===== src/rtl/silife_ctrl.sv =====
// silife_ctrl: control/timing block for the SiLife cellular-automaton core.
// Generation timer, burst stepping, generation counter, wrap select, irq.
//
// Ports:
//   clk, reset_n            clock, synchronous active-low reset
//   i_wb_cyc/stb/we/addr/data, o_wb_ack/data   Wishbone slave, window 0x000000-0x000FFF
//   o_step                  one-cycle pulse, matrix computes one generation
//   o_wrap                  torus edge mode
//   o_max7219_enable/reverse/brightness   display configuration
//   o_irq                   level interrupt, done & irq_en
//   i_step_gate             only with SILIFE_CTRL_STEP_GATE_EN: steps wait for this
//
// Optional feature macro: SILIFE_CTRL_STEP_GATE_EN
module silife_ctrl #(
  parameter int WIDTH      = 8,
  parameter int HEIGHT     = 8,
  parameter int TIMER_BITS = 24,
  parameter int GEN_BITS   = 32,
  parameter int BURST_BITS = 16
) (
  input  logic        clk,
  input  logic        reset_n,
  input  logic        i_wb_cyc,
  input  logic        i_wb_stb,
  input  logic        i_wb_we,
  input  logic [31:0] i_wb_addr,
  input  logic [31:0] i_wb_data,
  output logic        o_wb_ack,
  output logic [31:0] o_wb_data,
`ifdef SILIFE_CTRL_STEP_GATE_EN
  input  logic        i_step_gate,
`endif
  output logic        o_step,
  output logic        o_wrap,
  output logic        o_max7219_enable,
  output logic        o_max7219_reverse,
  output logic [3:0]  o_max7219_brightness,
  output logic        o_irq
);

  typedef enum logic [1:0] {
    IDLE  = 2'd0,
    RUN   = 2'd1,
    BURST = 2'd2
  } state_t;

  state_t                 state;
  logic                   run_q;
  logic                   irq_en_q;
  logic                   done_q;
  logic                   manual_q;
  logic [TIMER_BITS-1:0]  tick_div_q;
  logic [TIMER_BITS-1:0]  timer_q;
  logic [GEN_BITS-1:0]    gen_q;
  logic [BURST_BITS-1:0]  remain_q;

  logic        unused_bits;
  assign unused_bits = ^{i_wb_addr[31:24], i_wb_data};

  logic        sel;
  logic        req;
  logic        wr;
  logic        rd;
  logic [11:0] off;

  assign sel = (i_wb_addr[23:12] == 12'h000);
  assign req = i_wb_cyc & i_wb_stb & sel & ~o_wb_ack;
  assign wr  = req & i_wb_we;
  assign rd  = req & ~i_wb_we;
  assign off = i_wb_addr[11:0];

  logic a_ctrl, a_max, a_bright, a_tick;
  logic a_burst, a_gen, a_status, a_info;

  assign a_ctrl   = (off == 12'h000);
  assign a_max    = (off == 12'h004);
  assign a_bright = (off == 12'h008);
  assign a_tick   = (off == 12'h00C);
  assign a_burst  = (off == 12'h010);
  assign a_gen    = (off == 12'h014);
  assign a_status = (off == 12'h018);
  assign a_info   = (off == 12'h01C);

  logic wr_ctrl, wr_max, wr_bright, wr_tick, wr_burst, wr_status;

  assign wr_ctrl   = wr & a_ctrl;
  assign wr_max    = wr & a_max;
  assign wr_bright = wr & a_bright;
  assign wr_tick   = wr & a_tick;
  assign wr_burst  = wr & a_burst;
  assign wr_status = wr & a_status;

  logic busy;
  logic expiry;
  logic burst_go;
  logic run_go;
  logic stop;
  logic last;
  logic leave;
  logic trig;
  logic fire;
  logic pend_bit;

  assign busy     = (state != IDLE);
  assign expiry   = busy && (timer_q == tick_div_q);
  assign burst_go = wr_burst && (i_wb_data[BURST_BITS-1:0] != '0);
  assign run_go   = wr_ctrl && i_wb_data[0] && (state == IDLE);
  assign stop     = wr_ctrl && !i_wb_data[0] && busy;
  // The pulse now on o_step finishes the burst: nothing may follow it.
  assign last     = (state == BURST) && o_step
                    && (remain_q == BURST_BITS'(1));
  assign leave    = stop || last;
  assign trig     = (expiry && !leave && !burst_go) || manual_q;

`ifdef SILIFE_CTRL_STEP_GATE_EN
  logic pend_q;
  assign fire     = pend_q && i_step_gate && !last;
  assign pend_bit = pend_q;
`else
  assign fire     = trig;
  assign pend_bit = 1'b0;
`endif

  logic [31:0] rdata;

  always_comb begin
    rdata = '0;
    unique case (1'b1)
      a_ctrl:   rdata = {28'h0, irq_en_q, o_wrap, 1'b0, run_q};
      a_max:    rdata = {30'h0, o_max7219_reverse,
                         o_max7219_enable};
      a_bright: rdata = {28'h0, o_max7219_brightness};
      a_tick:   rdata = 32'(tick_div_q);
      a_burst:  rdata = 32'(remain_q);
      a_gen:    rdata = 32'(gen_q);
      a_status: rdata = {29'h0, pend_bit, done_q, busy};
      a_info:   rdata = {16'(HEIGHT), 16'(WIDTH)};
      default:  rdata = '0;
    endcase
  end

  assign o_irq = done_q & irq_en_q;

  always_ff @(posedge clk) begin
    if (!reset_n) begin
      state                <= IDLE;
      run_q                <= 1'b0;
      o_wrap               <= 1'b0;
      irq_en_q             <= 1'b0;
      done_q               <= 1'b0;
      manual_q             <= 1'b0;
      tick_div_q           <= '1;
      timer_q              <= '0;
      gen_q                <= '0;
      remain_q             <= '0;
      o_step               <= 1'b0;
      o_wb_ack             <= 1'b0;
      o_wb_data            <= '0;
      o_max7219_enable     <= 1'b0;
      o_max7219_reverse    <= 1'b1;
      o_max7219_brightness <= 4'hF;
`ifdef SILIFE_CTRL_STEP_GATE_EN
      pend_q               <= 1'b0;
`endif
    end else begin
      o_wb_ack  <= req;
      o_wb_data <= rd ? rdata : '0;

      // Manual step lands one cycle after the ack cycle.
      manual_q <= wr_ctrl && i_wb_data[1] && (state == IDLE);
      o_step   <= fire;

      if (wr_ctrl) begin
        run_q    <= i_wb_data[0];
        o_wrap   <= i_wb_data[2];
        irq_en_q <= i_wb_data[3];
      end
      if (wr_max) begin
        o_max7219_enable  <= i_wb_data[0];
        o_max7219_reverse <= i_wb_data[1];
      end
      if (wr_bright)
        o_max7219_brightness <= i_wb_data[3:0];
      if (wr_tick)
        tick_div_q <= i_wb_data[TIMER_BITS-1:0];

      if (wr_ctrl && i_wb_data[4])
        gen_q <= '0;
      else if (o_step)
        gen_q <= gen_q + 1'b1;

      done_q <= (done_q & ~(wr_status & i_wb_data[1])) | last;

      if (run_go || burst_go)
        timer_q <= '0;
      else if (busy)
        timer_q <= expiry ? '0 : timer_q + 1'b1;
      else
        timer_q <= '0;

      if (burst_go) begin
        state    <= BURST;
        remain_q <= i_wb_data[BURST_BITS-1:0];
      end else begin
        unique case (state)
          IDLE:
            if (run_go)
              state <= RUN;
          RUN:
            if (stop)
              state <= IDLE;
          BURST:
            if (stop) begin
              state    <= IDLE;
              remain_q <= '0;
            end else if (o_step) begin
              remain_q <= remain_q - 1'b1;
              if (last)
                state <= IDLE;
            end
          default:
            state <= IDLE;
        endcase
      end

`ifdef SILIFE_CTRL_STEP_GATE_EN
      if (leave)
        pend_q <= 1'b0;
      else
        pend_q <= (pend_q & ~fire) | trig;
`endif
    end
  end

endmodule


===== config.mk =====
export PLATFORM = ihp-sg13g2
export DESIGN_NAME = silife_ctrl
export DESIGN_NICKNAME = d
export VERILOG_FILES = /design/src/rtl/silife_ctrl.sv
export SDC_FILE = /design/constraint.sdc
export NUM_CORES = 1
export LEC_CHECK = 0
export BUFFER_PORTS_ARGS = -buffer_cell sg13g2_buf_2
export CAP_MARGIN = 20
export CORE_UTILIZATION = 40
export DETAILED_ROUTE_END_ITERATION = 6
export PLACE_DENSITY = 0.72
export SYNTH_ARGS = -nofsm -noshare
export SYNTH_HDL_FRONTEND = slang
export SYNTH_SLANG_ARGS = --single-unit
export TNS_END_PERCENT = 20

===== constraint.sdc =====
create_clock -name clk -period 1.8 [get_ports clk]
set_clock_uncertainty 0.2 [all_clocks]
set_input_delay 0.54 -clock clk [delete_from_list [all_inputs] [get_ports clk]]
set_output_delay 0.54 -clock clk [all_outputs]
set_load 0.02 [all_outputs]

After elaboration in Yosys (flattened, before gate mapping)
Cells that the tools add are included.

word-level totals
  word-level logic and storage cells = 104
  latch bits = 0
  output and inout bits = 42
  memories = 0
  ROM bits = 0
  input bits = 69
  register bits after elaboration = 143
  memory bits (writable) = 0

cells by class
  magnitude comparators = 0
  add/sub/neg operators = 3
  multipliers = 0
  reduce and logical (&&, ||, !) cells = 33
  bitwise operators = 20
  divide/modulo/power cells = 0
  multiplexer cells = 12
  shifts and indexed selects = 0
  eq/ne operators = 19

operators by type and width
  operator                                              count
  one-hot mux 32 bit (8 select lines)                   1
  two-way mux 16 bit                                    4
  equality test 12 x 5 -> 1 bit, second input constant  4
  adder 32 x 1 -> 32 bit, second input constant         1
  adder 24 x 1 -> 24 bit, second input constant         1
  equality test 12 x 4 -> 1 bit, second input constant  2
  equality test 24 bit                                  1
  zero test 12 bit                                      2
  equality test 16 x 1 -> 1 bit, second input constant  1
  nonzero test 16 bit                                   1
  subtractor 16 x 1 -> 16 bit, second input constant    1
  AND 1 bit                                             14
  logical AND 1 bit                                     13
  equality test 12 x 3 -> 1 bit, second input constant  1
  two-way mux 2 bit                                     6
  inequality test 3 bit, second input constant          4
  inequality test 4 bit, second input constant          2
  AND reduction 4 bit                                   2
  one-hot mux 2 bit (3 select lines)                    1
  NOT 1 bit                                             5
  inequality test 2 bit, second input constant          2
  AND reduction 2 bit                                   2
  nonzero test 2 bit                                    2
  OR reduction 2 bit                                    2
  other kinds (8)                                       12

Longest topological paths before layout
Gate-level depths: netlist of run 1.

  word-level depth = 12
  depth in mapped cells = 10
  mapped depth without buffers = 6

Least setup slack after synthesis of run 1
Ideal clock, no wire load.

  path type = input port to flip-flop
  start point = input i_wb_stb
  end point = register gen_q[27]
  path slack = -0.078 ns
  library setup time = 0.120 ns
  arrival time = 1.558 ns
  buffers on the path = 4
  data required time = 1.480 ns
  stages = 10
  cells stage by stage = nor2b_1 and4_1 buf_2 and4_1 nand3_1 buf_2 o21ai_1 buf_2 buf_8 nor2_1

on the way
  longest elaborated chain between the ends = 7

RTL lines
  element                              RTL line  RTL
  start: declaration                   24        input logic i_wb_stb,
  AND 1 bit (3 in a row)               67        assign req = i_wb_cyc & i_wb_stb & sel & ~o_wb_ack;
  AND 1 bit                            68        assign wr = req & i_wb_we;
  AND 1 bit                            86        assign wr_ctrl = wr & a_ctrl;
  logical AND 1 bit                    187       if (wr_ctrl && i_wb_data[4])
  OR reduction 2 bit (no source line)  n/a
  end signal: assignment               190       gen_q <= gen_q + 1'b1;
  end: declaration                     54        logic [GEN_BITS-1:0] gen_q;

Every way passes these cells.
A chain may end at the register's enable or synchronous reset.

Worst setup path after layout of run 1
  start point = input i_wb_addr[9]
  end point = register o_wb_data[6]

on the way
  longest elaborated chain between the ends = 2
  elaborated cells between the ends (all ways) = 9
  classes of those cells = eq/ne: 7; mux: 1; reduce/logical: 1

RTL lines
  element                                                RTL line  RTL
  start: declaration                                     26        input logic [31:0] i_wb_addr,
  equality test 12 x 5 -> 1 bit (tied with other cells)  82        assign a_info = (off == 12'h01C);
  one-hot mux 32 bit (8 select lines) *                  128       unique case (1'b1)
  end signal: assignment                                 167       o_wb_data <= rd ? rdata : '0;
  end: declaration                                       29        output logic [31:0] o_wb_data,

Every way passes the cells marked *; elsewhere a longest branch is shown, timed or not.

==> results of run 1 <==
==> logic make-up (layout without fill, tap and decap cells) <==
kind of cell	count (synthesis)	count (layout)	share of synthesized area, %
and+or+nand+nor	418	418	26.7
DFF	143	143	49.8
muxes	8	8	1.03
xor gates and xnor gates	80	80	8.25
buffers and inverters	81	352	6.15
AOI/OAI and AO/OA	115	115	8.06
other	1	143	0.0515
==> per-layer routing <==
metal | vias up | part of all wire, % | global-route usage [%]
Metal1 | 3690 | - | -
Metal2 | 3169 | 53 | 21.4
Metal3 | 251 | 42 | 12.7
Metal4 | 0 | 4.4 | 0.364
Metal5 | - | 0 | 0
==> state kept, by name, indices dropped and copies added, names as in the netlist, 2 cells and up <==
name                  flops
o_wb_data                32
o_max7219_brightness      4
tick_div_q               24
gen_q                    32
remain_q                 16
state                     2
timer_q                  24
==> timing repair <==
action / in CTS / in global routing
endpoints found under the setup margin: 0 / 28
resized for setup: 0 / 8
endpoints found under the hold margin: 0 / 0
setup buffers: 0 / 3
==> worst min-delay path, delay by kind of cell, from the launching register on <==
family / cells / cell delay [ns]
buffers and inverters: 1 / 0.03
flip-flops: 1 / 0.16
AO/OA/AOI/OAI: 1 / 0.05
==> metrics by stage <==
stage | total power, mW | cells | TNS, ns | setup slack, ns | instance area (sq um)
final | 8.21 | 1259 | 0 | 0.0892 | 18500
after global routing | 8.43 | 1259 | 0 | 0.00728 | 18500
after CTS | 8.24 | 1256 | 0 | 0.0416 | 18400
after detailed placement | 4.42 | 1192 | -25.63 | -0.270 | 16900
after global placement | 4.41 | 1192 | -20.71 | -0.225 | 16900
after floorplan | 4.32 | 988 | -1.13 | -0.0351 | 15200
==> power by group through the flow <==
stage	logic (mW)	registers, mW	clock network (mW)
3_5_place_dp	0.173	4.24	0
4_1_cts	0.173	4.21	3.86
5_1_grt	0.200	4.21	4.02
6_report	0.180	4.21	3.82
2_1_floorplan	0.0753	4.24	0
3_3_place_gp	0.170	4.24	0
==> layout make-up <==
cell class	count	area, sq um
Fill cell	1949	16200
Timing Repair Buffer	271	2510
Inverter	17	92.5
Sequential cell	143	7010
Tie cell	143	1040
Clock inverter	15	81.6
Multi-Input combinational cell	621	6270
Clock buffer	49	1500
==> path summary, 6_finish.rpt <==
kind / start / endpoint / depth (start not counted)
worst max-delay path: i_wb_addr[9] / o_wb_data[6]$_SDFF_PN0_ / 8
worst min register to register: manual_q$_SDFF_PN0_ / o_step$_SDFF_PN0_ / 2
worst max register to register: timer_q[13]$_SDFF_PP0_ / o_step$_SDFF_PN0_ / 8
worst min-delay path: manual_q$_SDFF_PN0_ / o_step$_SDFF_PN0_ / 2
==> layout by cell type (no fill, tap or decap), drive strengths merged <==
| master | count |
|---|---|
| a22oi | 26 |
| tiehi | 143 |
| mux2 | 8 |
| a21oi | 42 |
| nor2 | 93 |
| nand3 | 58 |
| and2 | 34 |
| nor4 | 25 |
| buf | 320 |
| xnor2 | 38 |
| inv | 32 |
| dfrbpq | 143 |
| nand2 | 110 |
| or3 | 3 |
| a221oi | 5 |
| or4 | 2 |
| nand3b | 3 |
| or2 | 3 |
| and3 | 11 |
| o21ai | 37 |
| nand4 | 28 |
| and4 | 17 |
| nor3 | 16 |
| nand2b | 3 |
| xor2 | 42 |
| a21o | 5 |
| nor2b | 12 |
==> impl_metrics.tcl, run 1 <==
set metrics [dict create \
    status "finished with violations" \
    violations_in_the_final_reports "fanout limit" \
    distinct_cells_synth 37 \
    final-setup-viol-count 0 \
    cts.reportedPaths.clkPinSlew_ns 0.03 \
    worstSetupPathType "input pin to register" \
    cts_tree "built" \
    drt-pass1-iter-count 5 \
    syn_avg_cell_area_sq_um 16.6 \
    finalCritPeriodShare_pct 95.0 \
    fp.dieW_microns 223 \
    cpPeakStageDelay_ns 0.27 \
    start_util_pct 40.6 \
    core_region_area_sq_um 34700 \
    track_usage_pct 8.39 \
    cp_common_cell "sg13g2_buf_2" \
    total_leakage_power_nw 1120 \
    ys_ff_latch 143 \
    internal-power_mw 6.94 \
    buffer_depth_of_the_longest_clock_path 3 \
    crit_path_leading_delay_family "buffers and inverters" \
    worstPathArrival_ns 1.74 \
    vias 7110 \
    worstPathRequired_ns 1.83 \
    die_area_sq_um 49600 \
    yosys_warnings 1 \
    diode_count 0 \
    clk-insertion-delay-late_ns 0.37 \
    clock-root-buffer "sg13g2_buf_8" \
    worst_setup_path_start_kind "input pin" \
    first_global_vias 7163 \
    via_per_inst 5.65 \
    setup.worst_path.end_class "register" \
    r2r_slack_ns 0.11 \
    route.detailed.wl_per_inst_microns 24.5 \
    std_cell_rows 49 \
    timing.hold.worst.class "register to register" \
    power.sequential.fraction_pct 51.3 \
    clockPowerShare_pct 46.5 \
    remaining_drc_errors 0 \
    worst_pin_slew_ns 0.247 \
    drt_iter0_markers 459 \
    netlist_top_cells_area "sg13g2_dfrbpq_1 (50%), sg13g2_nand2_1 (5.5%), sg13g2_nor2_1 (4.7%)" \
    detailroute.wirelength.metal4_microns 1350 \
    cts_inserted_buffers 49 \
    drive_gt1_share_pct 17.4 \
    slowest_library_cell_on_the_worst_path "sg13g2_and4_1" \
    synth_top_area_cell "sg13g2_dfrbpq_1" \
    grt_pass1_wl_microns 47600 \
    pin_count_of_the_biggest_net_entering_global_routing 17 \
    cellPowerDensity_nw_per_um2 444 \
    critical_path.n_buffers_inverters 4 \
    wirelength_metal2_microns 16400 \
    timing.max_cap.violations 0 \
    slew-limit-headroom_pct 90.1 \
    synthesis.instances 846 \
    top_level_ports 111 \
    layout_min_cycle_time_ns 1.71 \
    cts_sinks 143 \
    achievable-frequency_ghz 0.585 \
    cts-htree-levels 5 \
    grt_antenna_before_repair 0 \
    finalHoldViolCount 0 \
    synth.top_cells.by_count "sg13g2_dfrbpq_1 (143), sg13g2_nand2_1 (107), sg13g2_nor2_1 (92)" \
    power.ir.vdd_worst_mv 8.37 \
    nets 1315 \
    place_congestion 0.572 \
    leading_cell_type_by_number_of_instances_after_synthesis "sg13g2_dfrbpq_1" \
    synth_area_sq_um 14100 \
    num_tap_cells 0 \
    post_detailed_route_count_of_antenna_violating_nets 0 \
    ys_dominant_reg_cell "sg13g2_dfrbpq_1" \
    power_frac_comb_pct 2.2 \
    port_buffers 94 \
    route.metal3.wl_microns 13100 \
    number_of_max_fanout_violations_in_the_final_report 1 \
    critical_path_cell_by_cell "buf_2, nor4_2, and4_1, buf_1, buf_8, buf_2, a22oi_1, a21oi_1" \
    rsz_0062_raised_after_global_routing "false" \
    area_growth_syn_to_layout_pct 31.4 \
    worstPathMaxFanout 8 \
    grt-ovfl-total 0 \
    dp.final_hpwl_microns 24200 \
    yosysSeqAreaShare_pct 49.8 \
    switching_share_pct 15.4 \
    hold_buffer_count_at_cts 0 \
    synthDominantCellAreaShare_pct 49.8 \
    final_core_utilization_pct 53.4 \
    hold-worst-slack_ns 0.0816 \
    finalWirelength_microns 30800 \
    power.net_switching_mw 1.27 \
    die_height_microns 223 \
    maxSlewViolCount 0 \
]
Power figures use the tool's default switching activity.
==> inputs of run 2 (changes only) <==
- BUFFER_PORTS_ARGS: -buffer_cell sg13g2_buf_2 -> -buffer_cell sg13g2_buf_4
==> run 2 against run 1 <==
Compared with the run above:
- the flow still finishes with violations (fanout limit)
- non-clock buffer count grew 5
- worst hold slack lost 0.0098 ns
- clock power hardly changed
- sequential power is essentially flat
- setup slack worse by 0.031 ns
- final cell count rose by 0.40%
- largest power group unchanged
==> impl_metrics.tcl, run 2 (synthesis results as in run 1) <==
set metrics [dict create \
    place_congestion 0.564 \
    drt-pass1-iter-count 5 \
    postCtsSetupBuffers 0 \
    fp.dieW_microns 223 \
    vias 7085 \
    worstSetupPathType "input pin to register" \
    pin_count_of_the_biggest_net_entering_global_routing 17 \
    first_global_vias 7272 \
    port_buffers 94 \
    top_level_ports 111 \
    worstPathArrival_ns 1.76 \
    hold-worst-slack_ns 0.0718 \
    mostFrequentLayoutCells "sg13g2_tiehi (143), sg13g2_dfrbpq_1 (140), sg13g2_buf_1 (135)" \
    layout_top_registers "gen_q: 32 flops, o_wb_data: 32 flops" \
    nets 1320 \
    grt_antenna_before_repair 0 \
    clk-insertion-delay-late_ns 0.37 \
    violations_in_the_final_reports "fanout limit" \
    track_usage_pct 8.51 \
    clock-root-buffer "sg13g2_buf_8" \
    via_per_inst 5.61 \
    slew-limit-headroom_pct 89.9 \
    remaining_drc_errors 0 \
    power.sequential.fraction_pct 51.1 \
    cts-htree-levels 5 \
    power_frac_comb_pct 2.5 \
    cts.reportedPaths.clkPinSlew_ns 0.03 \
    timing.max_cap.violations 0 \
    finalCritPeriodShare_pct 96.8 \
    power.ir.vdd_worst_mv 8.74 \
    diode_count 0 \
    cts_inserted_buffers 49 \
    reg2regPathDepth 8 \
    route.detailed.wl_per_inst_microns 24.5 \
    core_region_area_sq_um 34700 \
    worst_setup_endpoint "remain_q[15]$_SDFFE_PN0P_" \
    setup-tns-final_ns 0 \
    cellPowerDensity_nw_per_um2 434 \
    detailed_place.area_sq_um 17400 \
    die_area_sq_um 49600 \
    drt_iter0_markers 451 \
    rsz_0062_raised_after_global_routing "false" \
    switching_share_pct 15.5 \
    number_of_max_fanout_violations_in_the_final_report 1 \
    nFillCells 1934 \
    layout.cells.non_filler 1264 \
    status "finished with violations" \
    final-setup-viol-count 0 \
    grt-ovfl-total 0 \
    dp.final_hpwl_microns 24600 \
    std_cell_rows 49 \
    worstPathMaxFanout 7 \
    area_growth_syn_to_layout_pct 34.8 \
    layout_min_cycle_time_ns 1.74 \
    startpoint "i_wb_addr[10]" \
    achievable-frequency_ghz 0.574 \
    die_height_microns 223 \
    final_area_sq_um 19000 \
    final_common_cell "sg13g2_tiehi" \
    num_tap_cells 0 \
    finalWirelength_microns 31000 \
    cts_tree "built" \
    drive_gt1_share_pct 17.2 \
    grt_pass1_wl_microns 48300 \
    internal-power_mw 6.96 \
    start_util_pct 40.6 \
    power.net_switching_mw 1.28 \
    finalHoldViolCount 0 \
    hold_buffer_count_at_cts 0 \
    clockPowerShare_pct 46.4 \
    maxSlewViolCount 0 \
    worst_pin_slew_ns 0.253 \
    setup.worst_path.end_class "register" \
    worst_setup_path_start_kind "input pin" \
    r2r_slack_ns 0.10 \
    buffer_depth_of_the_longest_clock_path 3 \
    timing.rr.start "gen_q[2]$_SDFFE_PP0P_" \
    worst_r2r_endpoint "gen_q[24]$_SDFFE_PP0P_" \
    total_leakage_power_nw 1100 \
    post_detailed_route_count_of_antenna_violating_nets 0 \
    post_cts.resized_instances 0 \
    timing.hold.worst.class "register to register" \
    cts_sinks 143 \
    dp_cells 1200 \
    worstPathRequired_ns 1.82 \
]
## run 2: changes by cell type in the layout (fill, tap and decap cells not counted), moves of 6 or more
cell / change
sg13g2_buf_1: +6
sg13g2_buf_2: -90
sg13g2_buf_4: +95
sg13g2_buf_8: -7
## run 2: layer usage
layer | up-vias | track usage (%) | wire (microns)
Metal5 | - | 0 | 60
Metal4 | 9 | 0.195 | 1370
Metal3 | 236 | 13.0 | 13300
Metal2 | 3124 | 21.7 | 16300
Metal1 | 3716 | - | -
## run 2: power by group through the flow
stage	combinational [mW]	sequential (mW)	clock, mW
final	0.210	4.21	3.82
after global routing	0.232	4.21	4.03
after CTS	0.203	4.21	3.86
after detailed placement	0.202	4.24	0
after global placement	0.200	4.24	0
after floorplan	0.0753	4.24	0
## run 2: worst min-delay path by stage
stage                                      start  slack, ns                       end  cells after the start
after detailed placement     manual_q$_SDFF_PN0_       0.07         o_step$_SDFF_PN0_                      2
after floorplan              manual_q$_SDFF_PN0_       0.06         o_step$_SDFF_PN0_                      2
after CTS                    manual_q$_SDFF_PN0_       0.07         o_step$_SDFF_PN0_                      2
final                        manual_q$_SDFF_PN0_       0.07         o_step$_SDFF_PN0_                      2
after global routing      gen_q[31]$_SDFFE_PP0P_       0.09  o_wb_data[31]$_SDFF_PN0_                      1
after global placement       manual_q$_SDFF_PN0_       0.07         o_step$_SDFF_PN0_                      2
## run 2: critical path: stages
cell and delay (ns):
sg13g2_buf_4 0.06, sg13g2_nor4_2 0.22, sg13g2_and4_2 0.28, sg13g2_nand2_1 0.12, sg13g2_a21oi_1 0.14, sg13g2_buf_4 0.15
sg13g2_nand2_2 0.09, sg13g2_o21ai_1 0.16
## run 2: cell type report
cell class,count,area [sq um],share of cell area [%]
multi-input combinational,621,6260,33.0
tie,143,1040,5.47
sequential,143,7010,36.9
clock buffer,49,1500,7.93
timing repair buffer,276,2990,15.8
inverter,17,92.5,0.488
clock inverter,15,81.6,0.430
## run 2: metrics by stage
step	total power, mW	utilization, %	worst slack, ns
floorplan	4.32	-	-0.0351
global placement	4.44	50.1	-0.296
detailed placement	4.45	50.1	-0.291
CTS	8.28	54.7	0.0623
global route	8.47	54.7	0.00693
finish	8.24	54.7	0.0584
==> inputs of run 3 (changes only) <==
--- a/config.mk
+++ b/config.mk
@@ -11,4 +11,5 @@
 export DETAILED_ROUTE_END_ITERATION = 6
 export PLACE_DENSITY = 0.72
+export SLEW_MARGIN = 10
 export SYNTH_ARGS = -nofsm -noshare
 export SYNTH_HDL_FRONTEND = slang
==> constraint.sdc (replaced) <==
create_clock -name clk -period 1.8 [get_ports clk]
set_clock_uncertainty 0.2 [all_clocks]
set_input_delay 0.54 -clock clk [delete_from_list [all_inputs] [get_ports clk]]
set_output_delay 0.54 -clock clk [all_outputs]
set_load 0.1 [all_outputs]
==> run 3 against run 2 <==
Compared with the run above:
- the flow still finishes with violations (fanout limit)
- via count shrank 2.1%
- count of clock-buffer cells in the layout is the same
- sequential power is essentially flat
- register-to-register slack is essentially flat
- worst hold slack is essentially flat
- global-route usage grew 0.059 points
- clock power is essentially flat
- first-iteration DRC count grew 0.89%
- final cell count shrank 1.8%
- design area shrank 0.51%
- critical path type unchanged
==> impl_metrics.tcl, run 3 (synthesis results as in run 1) <==
set metrics [dict create \
    grt-ovfl-total 0 \
    worst_r2r_endpoint "gen_q[25]$_SDFFE_PP0P_" \
    top_level_ports 111 \
    worstPathMaxFanout 6 \
    finalHoldViolCount 0 \
    setup-tns-final_ns 0 \
    die_height_microns 223 \
    nets 1297 \
    place_ws_ns -0.223 \
    status "finished with violations" \
    route.detailed.wl_per_inst_microns 25.0 \
    clock-root-buffer "sg13g2_buf_8" \
    std_cell_rows 49 \
    r2r_slack_ns 0.11 \
    cts.reportedPaths.clkPinSlew_ns 0.03 \
    cellPowerDensity_nw_per_um2 437 \
    final_area_sq_um 18900 \
    place_congestion 0.572 \
    drt_iter0_markers 455 \
    timing.max_cap.violations 0 \
    layout_top_registers "gen_q: 32 flops, o_wb_data: 32 flops" \
    startpoint "i_wb_data[11]" \
    grt_antenna_before_repair 0 \
    layout.cells.non_filler 1241 \
    worstSetupPathType "input pin to register" \
    postCtsSetupBuffers 0 \
    port_buffers 94 \
    first_global_vias 7204 \
    mostFrequentLayoutCells "sg13g2_tiehi (143), sg13g2_dfrbpq_1 (140), sg13g2_buf_1 (114)" \
    worst_setup_endpoint "remain_q[8]$_SDFFE_PN0P_" \
    remaining_drc_errors 0 \
    violations_in_the_final_reports "fanout limit" \
    fp.dieW_microns 223 \
    via_per_inst 5.59 \
    layout_min_cycle_time_ns 1.70 \
    maxSlewViolCount 0 \
    worstPathRequired_ns 1.82 \
    worst_pin_slew_ns 0.320 \
    post_detailed_route_count_of_antenna_violating_nets 0 \
    die_area_sq_um 49600 \
    slew-limit-headroom_pct 87.2 \
    cts-htree-levels 5 \
    timing.hold.worst.class "register to register" \
    rsz_0062_raised_after_global_routing "false" \
    drive_gt1_share_pct 16.9 \
    timing.rr.start "gen_q[2]$_SDFFE_PP0P_" \
    finalCritPeriodShare_pct 94.5 \
    detailed_place.area_sq_um 17300 \
    cts_sinks 143 \
    drt-pass1-iter-count 4 \
    pin_count_of_the_biggest_net_entering_global_routing 17 \
    buffer_depth_of_the_longest_clock_path 3 \
    dp_cells 1177 \
    diode_count 0 \
    grt_pass1_wl_microns 48500 \
    power.ir.vdd_worst_mv 12.2 \
    dp.final_hpwl_microns 24600 \
    final-setup-viol-count 0 \
    number_of_max_fanout_violations_in_the_final_report 1 \
    worst_slack_ns 0.0992 \
    clk-insertion-delay-late_ns 0.38 \
    finalWirelength_microns 31000 \
    reg2regPathDepth 9 \
    hold-worst-slack_ns 0.0714 \
    worstPathArrival_ns 1.72 \
    setup.worst_path.end_class "register" \
    vias 6936 \
    track_usage_pct 8.57 \
    cts_tree "built" \
    total_leakage_power_nw 1110 \
    cts_inserted_buffers 49 \
    core_region_area_sq_um 34700 \
    area_growth_syn_to_layout_pct 34.1 \
    achievable-frequency_ghz 0.588 \
    start_util_pct 40.6 \
    final_common_cell "sg13g2_tiehi" \
    worst_setup_path_start_kind "input pin" \
    num_tap_cells 0 \
]
[run 3: cell types whose count changed in the layout (fill, tap and decap cells not counted)]
| cell | before | now |
|---|---|---|
| sg13g2_buf_1 | 135 | 114 |
| sg13g2_buf_2 | 25 | 18 |
| sg13g2_buf_8 | 41 | 48 |
| sg13g2_nor2_1 | 84 | 88 |
| sg13g2_nor2_2 | 9 | 5 |
| sg13g2_buf_4 | 107 | 105 |
| sg13g2_and4_1 | 15 | 16 |
| sg13g2_and4_2 | 2 | 1 |
[run 3: report_power, final]
group	switching, mW	internal (mW)
registers	0.000000631	4.21
logic	0.112	0.0924
clock network	1.18	2.66
[run 3: routing by layer]
metal,vias up,routed length (microns),track usage [%]
Metal5,-,20,0
Metal4,2,1260,0.124
Metal3,186,13300,13.1
Metal2,3084,16500,21.9
Metal1,3664,-,-
[run 3: how the worst min path moves through the flow]
stage | start | to | slack [ns] | depth (start not counted)
finish | manual_q$_SDFF_PN0_ | o_step$_SDFF_PN0_ | 0.07 | 2
global route | manual_q$_SDFF_PN0_ | o_step$_SDFF_PN0_ | 0.08 | 2
CTS | manual_q$_SDFF_PN0_ | o_step$_SDFF_PN0_ | 0.08 | 2
detailed placement | manual_q$_SDFF_PN0_ | o_step$_SDFF_PN0_ | 0.07 | 2
global placement | manual_q$_SDFF_PN0_ | o_step$_SDFF_PN0_ | 0.07 | 2
floorplan | manual_q$_SDFF_PN0_ | o_step$_SDFF_PN0_ | 0.06 | 2
[run 3: what timing repair did]
action | in CTS | in global routing
endpoints found under the setup margin | 0 | 23
resized for setup | 0 | 3
hold buffers | 0 | 0
[run 3: layout make-up]
cell class                      count  area [sq um]
Multi-Input combinational cell    621          6240
Tie cell                          143          1040
Fill cell                        1932         15800
Clock inverter                     15          81.6
Sequential cell                   143          7010
Clock buffer                       49          1500
Inverter                           17          92.5
Timing Repair Buffer              253          2910
[run 3: per-stage QoR]
step / power (mW) / util (%)
2_1_floorplan: 4.32 / -
3_3_place_gp: 4.44 / 49.8
3_5_place_dp: 4.44 / 49.8
4_1_cts: 8.29 / 54.4
5_1_grt: 8.48 / 54.5
6_report: 8.25 / 54.5
[run 3: critical path: stages]
cell and delay, ns:
sg13g2_buf_4 0.06, sg13g2_nor4_1 0.24, sg13g2_nand4_1 0.18, sg13g2_buf_4 0.12
sg13g2_a22oi_1 0.15, sg13g2_buf_2 0.16, sg13g2_and2_1 0.11, sg13g2_o21ai_1 0.07
sg13g2_a21oi_1 0.10
